**config.mk**
```make
export PLATFORM = ihp-sg13g2
export DESIGN_NAME = systolic_skew_feeder
export DESIGN_NICKNAME = d
export VERILOG_FILES = /design/src/rtl/systolic_skew_feeder_pkg.sv /design/src/rtl/systolic_skew_feeder_store.sv /design/src/rtl/systolic_skew_feeder.sv
export SDC_FILE = /design/constraint.sdc
export NUM_CORES = 1
export LEC_CHECK = 0
export ABC_AREA = 1
export BUFFER_PORTS_ARGS = -buffer_cell sg13g2_buf_4
export CORE_ASPECT_RATIO = 0.75
export CORE_MARGIN = 25
export CORE_UTILIZATION = 45
export DETAILED_ROUTE_END_ITERATION = 10
export GPL_TIMING_DRIVEN = 0
export HOLD_SLACK_MARGIN = 0.15
export SETUP_SLACK_MARGIN = 0.15
export SLEW_MARGIN = 15
export SYNTH_ARGS = -nofsm -noshare
export SYNTH_HDL_FRONTEND = slang
export SYNTH_SLANG_ARGS = --single-unit
```
**constraint.sdc**
```tcl
create_clock -name clk -period 2.2 [get_ports clk]
set_input_delay 0.22 -clock clk [delete_from_list [all_inputs] [get_ports clk]]
set_output_delay 0.22 -clock clk [all_outputs]
set_load 0.1 [all_outputs]
```
**src/rtl/systolic_skew_feeder_pkg.sv**
```systemverilog
// systolic_pkg: shared FSM state encoding, feed-length rule and lane-slice index helpers for the skew feeder.
package systolic_pkg;
  typedef enum logic [1:0] {S_IDLE, S_FEED, S_DRAIN, S_DONE} state_e;
  function automatic int feed_len(input int m, input int n, input int l);
    return n + ((m > l) ? m : l) - 1;
  endfunction
  function automatic int idx_w(input int depth);
    return (depth > 1) ? $clog2(depth) : 1;
  endfunction
  // Inner index a lane consumes at slice t: lane i is delayed by i cycles.
  function automatic int lane_k(input int t, input int lane);
    return t - lane;
  endfunction
  function automatic logic lane_ok(input int t, input int lane, input int n);
    return (lane_k(t, lane) >= 0) && (lane_k(t, lane) < n);
  endfunction
endpackage

```
**src/rtl/systolic_skew_feeder_store.sv**
```systemverilog
// systolic_operand_store: A/B register arrays with write ports and per-lane read muxes.
// A write landing on the same edge as a read of that word is forwarded, so write+start feeds fresh data.
module systolic_operand_store
  import systolic_pkg::*;
#(
  parameter int WIDTH_left = 4,
  parameter int WIDTH_up   = 4,
  parameter int Mritx_M    = 3,
  parameter int Mritx_N    = 4,
  parameter int Mritx_L    = 3,
  parameter int AWL        = idx_w(Mritx_M * Mritx_N),
  parameter int AWU        = idx_w(Mritx_N * Mritx_L)
) (
  input  logic                             clk,
  input  logic                             we_l,
  input  logic [AWL-1:0]                   wa_l,
  input  logic [WIDTH_left-1:0]            wd_l,
  input  logic                             we_u,
  input  logic [AWU-1:0]                   wa_u,
  input  logic [WIDTH_up-1:0]              wd_u,
  input  logic [Mritx_M-1:0][AWL-1:0]      ra_l,
  input  logic [Mritx_L-1:0][AWU-1:0]      ra_u,
  output logic [Mritx_M*WIDTH_left-1:0]    rd_l,
  output logic [Mritx_L*WIDTH_up-1:0]      rd_u
);
  logic [WIDTH_left-1:0] a_q [Mritx_M*Mritx_N];
  logic [WIDTH_up-1:0]   b_q [Mritx_N*Mritx_L];

  always_ff @(posedge clk) begin
    if (we_l) a_q[wa_l] <= wd_l;
    if (we_u) b_q[wa_u] <= wd_u;
  end

  for (genvar i = 0; i < Mritx_M; i++) begin : g_rl
    assign rd_l[i*WIDTH_left +: WIDTH_left] = (we_l && wa_l == ra_l[i]) ? wd_l : a_q[ra_l[i]];
  end

  for (genvar j = 0; j < Mritx_L; j++) begin : g_ru
    assign rd_u[j*WIDTH_up +: WIDTH_up] = (we_u && wa_u == ra_u[j]) ? wd_u : b_q[ra_u[j]];
  end
endmodule

```
**src/rtl/systolic_skew_feeder.sv**
```systemverilog
// systolic_skew_feeder: operand store plus diagonal-skew sequencer feeding a systolic multiplier.
// Optional SKEW_FEEDER_PERF_CNT_EN adds a saturating busy-cycle counter on cycle_cnt.
module systolic_skew_feeder
  import systolic_pkg::*;
#(
  parameter int WIDTH_left      = 4,
  parameter int WIDTH_up        = 4,
  parameter int Mritx_M         = 3,
  parameter int Mritx_N         = 4,
  parameter int Mritx_L         = 3,
  parameter int Mritx_LOG2_size = 10,
  parameter int DRAIN           = 5
) (
  input  logic                          clk,
  input  logic                          rst,
  input  logic                          wr_en_left,
  input  logic [Mritx_LOG2_size-1:0]    wr_addr_l,
  input  logic [WIDTH_left-1:0]         wr_data_l,
  input  logic                          wr_en_up,
  input  logic [Mritx_LOG2_size-1:0]    wr_addr_u,
  input  logic [WIDTH_up-1:0]           wr_data_u,
  input  logic                          start,
  output logic                          busy,
  output logic                          done,
  output logic                          wr_err,
  output logic [Mritx_M*WIDTH_left-1:0] left,
  output logic [Mritx_L*WIDTH_up-1:0]   up,
  output logic [Mritx_M-1:0]            valid_left,
  output logic [Mritx_L-1:0]            valid_up,
  output logic [15:0]                   cycle_cnt
);
  localparam int T   = feed_len(Mritx_M, Mritx_N, Mritx_L);
  localparam int CW  = Mritx_LOG2_size;
  localparam int AWL = idx_w(Mritx_M * Mritx_N);
  localparam int AWU = idx_w(Mritx_N * Mritx_L);

  state_e                        state_q;
  logic [CW-1:0]                 t_q, d_q, t_nx;
  logic                          busy_q, done_q, wr_err_q;
  logic                          accept, feed_nx, ok_l, ok_u;
  logic [Mritx_M*WIDTH_left-1:0] left_q, left_d, rd_l;
  logic [Mritx_L*WIDTH_up-1:0]   up_q, up_d, rd_u;
  logic [Mritx_M-1:0]            vl_q, vl_d;
  logic [Mritx_L-1:0]            vu_q, vu_d;
  logic [Mritx_M-1:0][AWL-1:0]   ra_l;
  logic [Mritx_L-1:0][AWU-1:0]   ra_u;

  assign accept  = state_q == S_IDLE && start;
  assign ok_l    = state_q == S_IDLE && wr_addr_l < CW'(Mritx_M * Mritx_N);
  assign ok_u    = state_q == S_IDLE && wr_addr_u < CW'(Mritx_N * Mritx_L);
  // Output registers load the slice of the coming cycle, so it lines up with t_q.
  assign t_nx    = accept ? '0 : t_q + 1'b1;
  assign feed_nx = accept || (state_q == S_FEED && int'(t_q) != T - 1);

  for (genvar i = 0; i < Mritx_M; i++) begin : g_l
    logic ok;
    assign ok      = feed_nx && lane_ok(int'(t_nx), i, Mritx_N);
    assign ra_l[i] = ok ? AWL'(i * Mritx_N + lane_k(int'(t_nx), i)) : '0;
    assign vl_d[i] = ok;
    assign left_d[i*WIDTH_left +: WIDTH_left] = ok ? rd_l[i*WIDTH_left +: WIDTH_left] : '0;
  end

  for (genvar j = 0; j < Mritx_L; j++) begin : g_u
    logic ok;
    assign ok      = feed_nx && lane_ok(int'(t_nx), j, Mritx_N);
    assign ra_u[j] = ok ? AWU'(lane_k(int'(t_nx), j) * Mritx_L + j) : '0;
    assign vu_d[j] = ok;
    assign up_d[j*WIDTH_up +: WIDTH_up] = ok ? rd_u[j*WIDTH_up +: WIDTH_up] : '0;
  end

  systolic_operand_store #(
    .WIDTH_left(WIDTH_left),
    .WIDTH_up  (WIDTH_up),
    .Mritx_M   (Mritx_M),
    .Mritx_N   (Mritx_N),
    .Mritx_L   (Mritx_L),
    .AWL       (AWL),
    .AWU       (AWU)
  ) u_store (
    .clk (clk),
    .we_l(wr_en_left && ok_l),
    .wa_l(wr_addr_l[AWL-1:0]),
    .wd_l(wr_data_l),
    .we_u(wr_en_up && ok_u),
    .wa_u(wr_addr_u[AWU-1:0]),
    .wd_u(wr_data_u),
    .ra_l(ra_l),
    .ra_u(ra_u),
    .rd_l(rd_l),
    .rd_u(rd_u)
  );

  always_ff @(posedge clk or negedge rst) begin
    if (!rst) begin
      state_q  <= S_IDLE;
      t_q      <= '0;
      d_q      <= '0;
      busy_q   <= 1'b0;
      done_q   <= 1'b0;
      wr_err_q <= 1'b0;
      left_q   <= '0;
      up_q     <= '0;
      vl_q     <= '0;
      vu_q     <= '0;
    end else begin
      wr_err_q <= (wr_en_left && !ok_l) || (wr_en_up && !ok_u);
      left_q   <= left_d;
      up_q     <= up_d;
      vl_q     <= vl_d;
      vu_q     <= vu_d;
      done_q   <= 1'b0;
      case (state_q)
        S_IDLE: if (start) begin
          state_q <= S_FEED;
          t_q     <= '0;
          busy_q  <= 1'b1;
        end
        S_FEED: if (int'(t_q) == T - 1) begin
          state_q <= (DRAIN == 0) ? S_DONE : S_DRAIN;
          d_q     <= '0;
          done_q  <= DRAIN == 0;
        end else t_q <= t_q + 1'b1;
        S_DRAIN: if (int'(d_q) == DRAIN - 1) begin
          state_q <= S_DONE;
          done_q  <= 1'b1;
        end else d_q <= d_q + 1'b1;
        default: begin
          state_q <= S_IDLE;
          busy_q  <= 1'b0;
        end
      endcase
    end
  end

`ifdef SKEW_FEEDER_PERF_CNT_EN
  logic [15:0] cnt_q;
  always_ff @(posedge clk or negedge rst) begin
    if (!rst) cnt_q <= '0;
    else if (accept) cnt_q <= '0;
    else if (busy_q && cnt_q != 16'hFFFF) cnt_q <= cnt_q + 1'b1;
  end
  assign cycle_cnt = cnt_q;
`else
  assign cycle_cnt = '0;
`endif

  assign busy       = busy_q;
  assign done       = done_q;
  assign wr_err     = wr_err_q;
  assign left       = left_q;
  assign up         = up_q;
  assign valid_left = vl_q;
  assign valid_up   = vu_q;
endmodule

```
Word-level counts from Yosys, hierarchy flattened --
Memories as Yosys holds them, arrays and structs flattened. Cells that the tools add are included.
Word-level totals: memory bits (writable) 96, flip-flop bits (word level) 52, logic and storage cells 116, input bits 33, memories 2, output and inout port bits 49
Cells by class: $add $sub $neg 8, mux-type cells 37, multipliers 3, equal/unequal tests 16, magnitude comparators 8, reductions and logical operators 32, bitwise gates (word level) 1
Memories:
- u_store.a_q | depth 12, width 4, read ports 3, clocked after Yosys merged registers in 0, write ports 1, line systolic_skew_feeder_store.sv:26 | logic [WIDTH_left-1:0] a_q [Mritx_M*Mritx_N];
- u_store.b_q | depth 12, width 4, read ports 3, clocked after Yosys merged registers in 0, write ports 1, line systolic_skew_feeder_store.sv:27 | logic [WIDTH_up-1:0] b_q [Mritx_N*Mritx_L];
Operators with widths (number):
- 4-bit 2-to-1 mux | 18
- 10-bit 2-to-1 mux | 5
- 10-bit case mux with 2 select lines | 2
- 4-bit equality test | 6
- 11-bit by 1-bit >= comparator with 1-bit output, second input constant | 2
- 11-bit by 4-bit < comparator with 1-bit output, second input constant | 2
- 11-bit by 3-bit multiplier with 4-bit output, second input constant | 2
- 10-bit by 1-bit adder with 10-bit output, second input constant | 2
- 10-bit by 4-bit equality test with 1-bit output, second input constant | 2
- 1-bit logical AND | 20
- 10-bit by 4-bit < comparator with 1-bit output, second input constant | 2
- 10-bit by 1-bit subtractor with 11-bit output, second input constant | 1
- 10-bit by 2-bit subtractor with 11-bit output, second input constant | 1
- 10-bit by 1-bit >= comparator with 1-bit output, second input constant | 1
- 10-bit by 3-bit < comparator with 1-bit output, second input constant | 1
- 10-bit by 2-bit multiplier with 4-bit output, second input constant | 1
- 10-bit by 4-bit != test with 1-bit output, second input constant | 1
- 3-bit AND reduction | 3
- 4-bit adder, first input constant | 2
- 2-bit != test, second input constant | 4
- 1-bit 2-to-1 mux | 7
- 2-bit 2-to-1 mux | 3
- 2-bit case mux with 3 select lines | 1
- 4-bit by 2-bit adder with 4-bit output, second input constant | 1
- 12 further kinds | 15

Longest topological paths before layout --
Gate-level depths: netlist of run 1.
depth after elaboration 12, mapped depth 20, gate-level depth less buffers 17

By module --
From an unflattened synthesis of run 1, not the netlist that was laid out.
Second synthesis, totals: cells, all modules 1489, area, all modules 18394.3 sq um
By module, submodules not included:
- systolic_operand_store | sequential area each 4702.9 sq um, area an instance 13825.7 sq um, instances 1, cells an instance 1197
- systolic_skew_feeder | sequential area each 2547.4 sq um, area an instance 4568.6 sq um, instances 1, cells an instance 292

Least setup slack after synthesis of run 1 --
Ideal clock, no wire load.
path kind register -> register, start reg t_q[2], end reg up_q[4], in the netlist up[4], required time 2079 ps, library setup time 121 ps, buffers on the path 5, period minus slack after synthesis 1977 ps, stages on the path, launching flop included 21, setup slack 223 ps, data arrival time 1856 ps, cells stage by stage dfrbpq_1 > buf_8 > nand3_1 > buf_4 > nor3_2 > nand4_1 > nand2_2 > nand2_2 > nor2b_2 > nand2_2 > nand2_2 > nand2_2 > buf_8 > nor2b_2 > buf_8 > o21ai_1 > nor3_2 > buf_8 > nor2b_2 > nand2_1 > a21oi_2
Between the ends: cells in the longest elaborated chain, start to end 11, elaborated cells between the ends (all ways) 18, those cells by class add/sub (3); mul (1); order compare (2); eq/ne (2); mux (4); reduce/logical (5); memory (1)
RTL lines:
- from (decl) | line systolic_skew_feeder.sv:38 | logic [CW-1:0] t_q, d_q, t_nx;
- from (signal assigned) | line systolic_skew_feeder.sv:122 | end else t_q <= t_q + 1'b1;
- branches (longest 10 deep; another with 10-bit by 1-bit subtractor with 11-bit output)
- 4-bit 2-to-1 mux * | line systolic_skew_feeder.sv:68 | assign up_d[j*WIDTH_up +: WIDTH_up] = ok ? rd_u[j*WIDTH_up +: WIDTH_up] : '0;
- net up_d[4] | line systolic_skew_feeder.sv:42 | logic [Mritx_L*WIDTH_up-1:0] up_q, up_d, rd_u;
- to (signal assigned) | line systolic_skew_feeder.sv:108 | up_q <= up_d;
- to (decl) | line systolic_skew_feeder.sv:42
Mark *: on every way through the listed nets, which the timed path passes. A chain may end at the register's enable or synchronous reset.

Worst setup path in the final report of run 1 --
start reg t_q[0], end reg t_q[7]
Between the ends: cells in the longest elaborated chain, start to end 3, elaborated cells between the ends (all ways) 6, those cells by class add/sub (1); eq/ne (2); mux (2); reduce/logical (1)
RTL lines (line):
- 10-bit by 1-bit adder with 10-bit output or 10-bit by 4-bit equality test with 1-bit output (tied branches) | systolic_skew_feeder.sv:122, systolic_skew_feeder.sv:118
- 10-bit 2-to-1 mux or 2-bit != test (tied branches)
- 10-bit case mux with 2 select lines or 3-bit AND reduction (tied branches)
Several ways; a longest one is shown, not always the timed one. The select of a mux whose other input is x is not followed.

==> flow_metrics.py, run 1 <==
metrics = {
    "sta": {
        "min_period_over_period": 1.13,
        "worstMarginPinSlew_ns": 0.514,
        "finalSetupTns_ns": -5.17,
        "hold_viol": 0,
        "slew_viol_final": 0,
        "max_freq_ghz": 0.402,
        "setup_ws_ns": -0.287,
        "setup_violations": 29,
        "final.setup_skew_ns": 0.00993,
        "period_needed_ns": 2.49,
        "rsz0062_at_grt": "yes",
        "slew_headroom": 0.795,
        "drv_fanout": 1,
    },
    "logic_synthesis": {
        "syn_area_um2": 14700,
        "yosys_warnings": 1,
        "postSynthAreaPerCell_um2": 14.0,
        "synth_cells": 1054,
        "ys_seq_elements": 148,
        "synth-seq-area-share": 0.492,
        "ys_types": 33,
    },
    "status": {
        "violations": "fanout limit, setup timing",
        "status": "complete, but fails checks",
    },
    "setup_path": {
        "start_kind": "register",
        "crit_path_max_fanout": 4,
        "path_common_cell": "buf_1",
        "crit_type": "reg2reg",
        "worstPathArrival_ns": 2.73,
        "cp.required_ns": 2.44,
        "cp-end-kind": "register",
        "cp_slowest_cell": "nand4_1",
        "max_stage_delay_ns": 0.20,
    },
    "clock_tree": {
        "cts_max_level": 5,
        "numCtsBuffers": 49,
        "cts_root_buf": "buf_8",
        "clk_pin_slew_ns": 0.03,
        "clk_latency_ns": 0.37,
        "cts_tree": "built",
        "cts.sinks": 148,
        "clockBufferDepth": 3,
    },
    "route": {
        "drc": 0,
        "drt-initial-drc-count": 440,
        "vias": 8043,
        "vias_per_cell": 5.62,
        "ant_nets": 0,
        "routed_wl_um": 38000,
        "routedWlPerCell_um": 26.5,
        "drtPass1Iterations": 5,
    },
    "finish": {
        "fillers": 1668,
        "regArea_um2": 7260,
        "drive_above_1_share": 0.203,
        "syn2layout_area_growth_pct": 37.8,
        "fin_util": 0.629,
        "n_antenna_cell": 0,
        "final_common_cell": "nand2_1",
        "nNetsFinal": 1455,
        "final_cell_mix": "nand2_1 (220), dfrbpq_1 (145), buf_1 (140)",
        "multiInputGateArea_um2": 6600,
    },
    "floorplanning": {
        "io_pins": 82,
        "core_um2": 32300,
        "fp.dieH_um": 207,
        "die_w_um": 259,
        "row_count": 41,
        "start_util": 0.457,
        "die_area_um2": 53500,
        "nWellTaps": 0,
    },
    "global_route": {
        "gr-usage-all-layers": 0.0908,
        "grt_pass1_wl_um": 55000,
        "antenna_found_initial": 0,
        "grt_pass1_vias": 7923,
        "gr-total-overflow": 0,
        "grt_max_degree": 17,
    },
    "place": {
        "preCtsSetupSlack_ns": -0.841,
        "place_congestion": 0.510,
        "numPortBuffers": 63,
        "hpwl_um": 27300,
    },
    "run": {
        "drv_cap": 0,
    },
    "power_and_ir_drop": {
        "p_total_mw": 13.9,
        "power_density_nw_per_um2": 682,
        "p_leak_nw": 898,
        "max-vdd-ir-drop_v": 0.0561,
    },
    "worst_hold_path": {
        "hp-class": "in2reg",
    },
}
-- path summary, 6_finish.rpt --
kind,startpoint,endpoint,slack (ns),cells after the start
setup reg to reg,t_q[0],t_q[7],-0.29,30
hold reg to reg,u_store.a_q[9][2],u_store.a_q[9][2],0.28,2
min in group asynchronous,rst,up[1],0.33,2
setup / recovery,t_q[0],t_q[7],-0.29,30
hold / removal,wr_addr_l[1],u_store.a_q[4][0],0.19,4
max in group asynchronous,rst,t_q[6],1.09,5
-- what timing repair did --
action / in CTS / in global routing
pin swaps: 16 / 45
endpoints found under the setup margin: 32 / 33
hold buffers: 10 / 0
setup buffers: 50 / 40
hold endpoints to repair: 33 / 0
gates resized for setup: 99 / 87
-- worst max-delay path, delay by kind of cell, from the launching register on --
family,cells,cell delay [ns]
DFF,1,0.19
AOI/OAI and AO/OA,1,0.05
buffers and inverters,25,1.67
and+or+nand+nor,4,0.44
-- power by group --
| part | total, mW | internal (mW) | switching [mW] |
|---|---|---|---|
| clock | 3.15 | 2.17 | 0.975 |
| sequential | 4.13 | 4.05 | 0.0717 |
| combinational | 6.58 | 2.71 | 3.87 |
-- state kept, by name (all words and copies together), names as in the netlist --
signal / flops
d_q: 10
valid_up: 3
busy: 1
u_store.a_q: 48
left: 12
u_store.b_q: 48
wr_err: 1
up: 12
t_q: 10
done: 1
state_q: 2
-- logic make-up after synthesis --
| group | share of synthesized area |
|---|---|
| AO/OA/AOI/OAI | 0.123 |
| XOR/XNOR | 0.0108 |
| multiplexers | 0.00123 |
| other | 0.000985 |
| flip-flops | 0.492 |
| buffers and inverters | 0.0796 |
| AND/OR/NAND/NOR | 0.292 |
-- per-stage QoR --
stage / std cells / hold WS (ns) / instance area (um2)
finish: 1432 / 0.192 / 20300
global route: 1432 / 0.179 / 20300
CTS: 1392 / 0.152 / 19400
detailed placement: 1271 / 0.280 / 16800
global placement: 1227 / 0.274 / 16500
floorplan: 1164 / 0.266 / 15500
-- per-layer routing --
| layer | track usage | vias to the layer above | wire length, um |
|---|---|---|---|
| Metal3 | 0.162 | 233 | 18000 |
| Metal4 | 0.00335 | 8 | 1560 |
| Metal1 | - | 4143 | - |
| Metal2 | 0.202 | 3659 | 18300 |
| Metal5 | 0 | - | 61 |
-- cell usage after synthesis --
master / count / share of area
nor4_1: 4 / 0.0030
buf_2: 10 / 0.0062
and3_1: 2 / 0.0017
nor3_2: 4 / 0.0044
and2_1: 3 / 0.0018
a22oi_1: 6 / 0.0044
tielo: 1 / 0.00049
nor2b_2: 7 / 0.0060
a21o_1: 2 / 0.0017
a21oi_1: 69 / 0.042
inv_1: 83 / 0.031
o21ai_1: 120 / 0.074
xnor2_1: 9 / 0.0089
tiehi: 1 / 0.00049
xor2_1: 2 / 0.0020
a21oi_2: 1 / 0.00098
nor2_2: 3 / 0.0022
nand2b_1: 30 / 0.018
nand3_1: 71 / 0.044
nor2b_1: 15 / 0.0092
buf_8: 6 / 0.0096
buf_1: 58 / 0.029
nand2_2: 16 / 0.012
inv_4: 1 / 0.00074
nand4_1: 9 / 0.0066
nor2_1: 111 / 0.055
nor3_1: 19 / 0.012
dfrbpq_1: 148 / 0.49
nand2_1: 235 / 0.12
mux2_1: 1 / 0.0012
nand3b_1: 1 / 0.00086
inv_2: 4 / 0.0020
buf_4: 2 / 0.0020
-- cell type report --
| class | count | area share |
|---|---|---|
| Timing Repair Buffer | 207 | 0.131 |
| Buffer | 76 | 0.0433 |
| Sequential cell | 148 | 0.357 |
| Inverter | 88 | 0.0256 |
| Clock buffer | 49 | 0.0741 |
| Multi-Input combinational cell | 740 | 0.325 |
| Clock inverter | 12 | 0.00322 |
| Tie cell | 112 | 0.0400 |
Note: power is estimated with default switching activity, not from simulation.
==> run 2: changes to the inputs <==
Clock period 2.2 ns to 2.9 ns, I/O delays scaled along.
==> run 2 against run 1 <==
Effect of this change: the run ends with fanout limit unresolved; highest routed layer unchanged; non-clock buffer count decreased by 71; hold slack better by 0.061 ns; fmax shrank 5.4%; via count decreased by 5.2%; setup slack improved by 0.56 ns; sequential share of layout area rose by 3.0 points; critical endpoint is now up[1]; first-iteration DRC count shrank 3.6%; global-route usage down 0.31 points; combinational power fell by 42%; clock power down 24%; sequential cell count is the same; largest power group unchanged.
==> flow_metrics.py, run 2 (synthesized netlist as in run 1, its figures left out) <==
metrics = {
    "setup_path": {
        "reg2reg_to": "up[1]",
        "cp-end-kind": "register",
        "r2r_start": "t_q[0]",
        "crit_type": "reg2reg",
        "crit_path_max_fanout": 8,
        "start_kind": "register",
        "worstPathArrival_ns": 2.85,
        "reg2reg_slack_ns": 0.27,
        "cp.required_ns": 3.12,
        "reg2reg_depth": 19,
        "cp-startpoint": "t_q[0]",
    },
    "route": {
        "wl_metal4_um": 922,
        "routed_wl_um": 35600,
        "wl_metal3_um": 17500,
        "routedWlPerCell_um": 26.1,
        "ant_nets": 0,
        "vias_per_cell": 5.60,
        "drc": 0,
        "drt-initial-drc-count": 424,
        "vias": 7624,
        "routedLengthmetal2_um": 17000,
        "drtPass1Iterations": 4,
    },
    "floorplanning": {
        "nWellTaps": 0,
        "start_util": 0.457,
        "fp.dieH_um": 207,
        "core_um2": 32300,
        "io_pins": 82,
        "row_count": 41,
        "die_area_um2": 53500,
        "die_w_um": 259,
    },
    "global_route": {
        "gr-usage-all-layers": 0.0877,
        "gr-total-overflow": 0,
        "grt_pass1_vias": 7714,
        "grt_max_degree": 17,
        "grt_pass1_wl_um": 53100,
        "antenna_found_initial": 0,
    },
    "sta": {
        "setup_violations": 0,
        "hold_viol": 0,
        "min_period_over_period": 0.906,
        "slew_headroom": 0.791,
        "drv_fanout": 1,
        "final.setup_skew_ns": 0.0100,
        "period_needed_ns": 2.63,
        "slew_viol_final": 0,
        "max_freq_ghz": 0.381,
        "worstMarginPinSlew_ns": 0.525,
        "rsz0062_at_grt": "no",
    },
    "finish": {
        "fin_util": 0.580,
        "syn2layout_area_growth_pct": 27.0,
        "drive_above_1_share": 0.140,
        "final_common_cell": "nand2_1",
        "final_cell_mix": "nand2_1 (234), dfrbpq_1 (148), o21ai_1 (120)",
        "n_antenna_cell": 0,
        "nNetsFinal": 1384,
        "fillers": 1802,
        "largestRegisters": "u_store.a_q: 48 flops, u_store.b_q: 48 flops",
    },
    "worst_hold_path": {
        "min_to": "u_store.a_q[0][0]",
        "hold_start": "wr_addr_l[3]",
        "hp-class": "in2reg",
        "hold_depth": 5,
    },
    "clock_tree": {
        "cts_tree": "built",
        "clockBufferDepth": 3,
        "numCtsBuffers": 49,
        "cts_max_level": 5,
        "clk_latency_ns": 0.37,
        "cts.sinks": 148,
        "clk_pin_slew_ns": 0.03,
        "cts_root_buf": "buf_8",
    },
    "status": {
        "violations": "fanout limit",
        "status": "complete, but fails checks",
    },
    "place": {
        "place_congestion": 0.510,
        "numPortBuffers": 63,
        "hpwl_um": 27300,
    },
    "power_and_ir_drop": {
        "p_leak_nw": 954,
        "p_total_mw": 9.30,
        "max-vdd-ir-drop_v": 0.0315,
        "power_density_nw_per_um2": 497,
    },
    "run": {
        "drv_cap": 0,
    },
}
==> run 2: cell types whose count changed in the layout (fill, tap and decap cells not counted), moves of 4 or more <==
cell,previous run,this run
a21oi_1,47,67
a21oi_2,23,3
buf_1,140,104
buf_16,29,16
buf_4,71,67
buf_8,54,39
inv_1,90,95
nand2_1,220,234
nand2_2,31,17
nor2_1,92,107
nor2_2,22,7
nor3_1,12,19
nor3_2,11,4
==> run 2: cell type report <==
cell class              instances  area [um2]  share of cell area
plain buffers                  76         682              0.0365
clock buffers                  49        1500              0.0804
inverters                      88         492              0.0263
flip-flops and latches        148        7250               0.387
multi-input cells             740        6330               0.338
repair buffers                136        1580              0.0843
clock inverters                12        65.3             0.00349
tie cells                     112         813              0.0434
==> run 2: repair_timing <==
item,4_1_cts,5_1_grt
resized for setup,5,17
hold endpoints to repair,23,0
pin swaps,2,5
setup buffers,5,14
endpoints found under the setup margin,17,30
hold buffers,10,0
==> run 2: worst max path at each step <==
| stage | to | slack [ns] | depth (start not counted) |
|---|---|---|---|
| 6_report | up[1] | 0.27 | 19 |
| 5_1_grt | up[1] | 0.11 | 19 |
| 4_1_cts | up[7] | 0.16 | 24 |
| 3_5_place_dp | up[5] | -0.14 | 23 |
| 3_3_place_gp | up[10] | 0.38 | 17 |
| 2_1_floorplan | up[4] | 0.92 | 20 |
==> run 2: power breakdown <==
part | switching [mW] | internal [mW]
Clock | 0.734 | 1.65
Sequential | 0.0547 | 3.07
Combinational | 2.58 | 1.22
==> run 2: worst max-delay path: stages (launching register included) <==
cell	delay [ns]
dfrbpq_1	0.19
buf_8	0.07
buf_2	0.12
nand3_1	0.09
buf_4	0.10
nor3_2	0.15
buf_1	0.11
xnor2_1	0.15
nand3_1	0.12
nor2_1	0.13
nand2_2	0.12
nor2_2	0.12
buf_2	0.14
buf_2	0.17
buf_4	0.14
buf_1	0.16
nor2_1	0.07
o21ai_1	0.10
nand3_1	0.10
a21oi_1	0.12
==> run 2: metrics by stage <==
stage                     hold WS (ns)  setup TNS (ns)  cell area, um2  setup WS [ns]  std cells
after CTS                        0.222               0           18600          0.158       1347
after global placement           0.274               0           16500          0.381       1227
after global routing             0.245               0           18700          0.105       1361
after detailed placement         0.280          -0.757           16800         -0.141       1271
after floorplan                  0.266               0           15500          0.923       1164
final                            0.253               0           18700          0.272       1361
==> run 2: layer usage <==
metal / GRT usage / part of all wire
Metal2: 0.193 / 0.48
Metal4: 0.00180 / 0.026
Metal5: 0 / 0.0019
Metal3: 0.159 / 0.49
==> run 3: changes to the inputs <==
Settings changed: MAX_ROUTING_LAYER set to Metal4, SKIP_CTS_REPAIR_TIMING set to 1, SLEW_MARGIN 15 to unset.
==> run 3 against run 2 <==
Effect of this change: the flow still finishes with violations (fanout limit); critical path depth rose by 4; power fell by 0.11%; final cell count barely moved; critical path type unchanged.
==> flow_metrics.py, run 3 (synthesized netlist as in run 1, its figures left out) <==
metrics = {
    "status": {
        "status": "complete, but fails checks",
        "violations": "fanout limit",
    },
    "clock_tree": {
        "clockBufferDepth": 3,
        "cts_root_buf": "buf_8",
        "cts_tree": "built",
        "clk_pin_slew_ns": 0.03,
        "cts_max_level": 5,
        "cts.sinks": 148,
        "clk_latency_ns": 0.37,
        "numCtsBuffers": 49,
    },
    "finish": {
        "n_antenna_cell": 0,
        "fillers": 1801,
        "drive_above_1_share": 0.139,
        "final_cell_mix": "nand2_1 (234), dfrbpq_1 (148), o21ai_1 (120)",
        "syn2layout_area_growth_pct": 27.0,
        "largestRegisters": "u_store.a_q: 48 flops, u_store.b_q: 48 flops",
        "finalNonFillerCells": 1360,
        "nNetsFinal": 1383,
        "final_common_cell": "nand2_1",
    },
    "route": {
        "drc": 0,
        "vias": 7638,
        "ant_nets": 0,
        "routed_wl_um": 35600,
        "drtPass1Iterations": 5,
        "routedWlPerCell_um": 26.2,
        "drt-initial-drc-count": 429,
        "vias_per_cell": 5.62,
    },
    "floorplanning": {
        "row_count": 41,
        "fp.dieH_um": 207,
        "nWellTaps": 0,
        "start_util": 0.457,
        "die_area_um2": 53500,
        "io_pins": 82,
        "core_um2": 32300,
        "die_w_um": 259,
    },
    "sta": {
        "hold_viol": 0,
        "rsz0062_at_grt": "no",
        "slew_headroom": 0.793,
        "drv_fanout": 1,
        "period_needed_ns": 2.63,
        "min_period_over_period": 0.907,
        "setup_violations": 0,
        "slew_viol_final": 0,
        "final.setup_skew_ns": 0.0105,
        "max_freq_ghz": 0.380,
        "worstMarginPinSlew_ns": 0.519,
        "holdWs_ns": 0.254,
    },
    "setup_path": {
        "start_kind": "register",
        "cp_top_family": "simple AND/OR/NAND/NOR gates",
        "cp.required_ns": 3.11,
        "cp_slowest_cell": "dfrbpq_1",
        "worstPathArrival_ns": 2.84,
        "crit_type": "reg2reg",
        "max_stage_delay_ns": 0.19,
        "crit_path_max_fanout": 8,
        "path_common_cell": "nand2_2",
        "cp-end-kind": "register",
        "critPathBufInv": 9,
        "crit_chain": "buf_8, buf_2, nand3_1, buf_4, nor3_2, nand4_1, buf_2, nand2_2, nand2_2, nor2b_2, nand2_2, nand2_2, nand2_2, buf_8, buf_2, nor2b_2, buf_8, o21ai_1, nor3_2, buf_8, buf_1, nand2_2, a21oi_1",
    },
    "power_and_ir_drop": {
        "p_total_mw": 9.29,
        "power_density_nw_per_um2": 496,
        "p_leak_nw": 955,
        "max-vdd-ir-drop_v": 0.0311,
    },
    "place": {
        "numPortBuffers": 63,
        "hpwl_um": 27300,
        "place_congestion": 0.630,
        "dp_cells": 1271,
    },
    "global_route": {
        "grt_pass1_wl_um": 52700,
        "grt_max_degree": 17,
        "gr-usage-all-layers": 0.121,
        "gr-total-overflow": 0,
        "grt_pass1_vias": 7697,
        "antenna_found_initial": 0,
    },
    "worst_hold_path": {
        "hp-class": "in2reg",
    },
    "run": {
        "drv_cap": 0,
    },
}
-- run 3: cell count changes in the layout (fill, tap and decap cells not counted), sizes merged --
cell,change
buf,-1
-- run 3: cell type report --
class                   instances  area (um2)  area share
plain buffers                  76         682      0.0364
clock buffers                  49        1500      0.0804
tie cells                     112         813      0.0434
repair buffers                135        1580      0.0845
flip-flops and latches        148        7250       0.387
multi-input cells             740        6330       0.338
clock inverters                12        65.3     0.00349
inverters                      88         492      0.0263
-- run 3: stage by stage --
step	util	TNS, ns	cell area (um2)	setup slack [ns]
CTS	0.568	-0.834	18300	-0.168
detailed placement	0.520	-0.757	16800	-0.141
floorplan	-	0	15500	0.923
global route	0.580	0	18700	0.103
global placement	0.510	0	16500	0.381
finish	0.580	0	18700	0.269
-- run 3: routing by layer --
layer | wire length, um | vias up | GRT usage
Metal1 | - | 4004 | -
Metal2 | 17200 | 3490 | 0.192
Metal3 | 17600 | 144 | 0.158
Metal4 | 830 | 0 | 0.000817
Metal5 | 0 | - | -
-- run 3: path summary, 6_finish.rpt --
| kind | from | end | slack, ns | cells after the start |
|---|---|---|---|---|
| worst max-delay path | t_q[0] | up[8] | 0.27 | 23 |
| worst min-delay path | wr_addr_l[3] | u_store.a_q[0][0] | 0.25 | 5 |
| worst max register to register | t_q[0] | up[8] | 0.27 | 23 |
| worst min register to register | u_store.a_q[9][2] | u_store.a_q[9][2] | 0.28 | 2 |
| max in group asynchronous | rst | t_q[6] | 1.70 | 5 |
| min in group asynchronous | rst | up[1] | 0.43 | 2 |
-- run 3: power by group --
part / internal (mW) / switching, mW / total (mW)
clock: 1.65 / 0.737 / 2.38
combinational: 1.21 / 2.57 / 3.78
sequential: 3.07 / 0.0539 / 3.13
total: 5.93 / 3.36 / 9.29
-- run 3: worst min-delay path, stage by stage --
cell and delay, ns:
buf_4 0.07, nor2_1 0.04, nand3_1 0.04, buf_1 0.08, a21oi_1 0.07
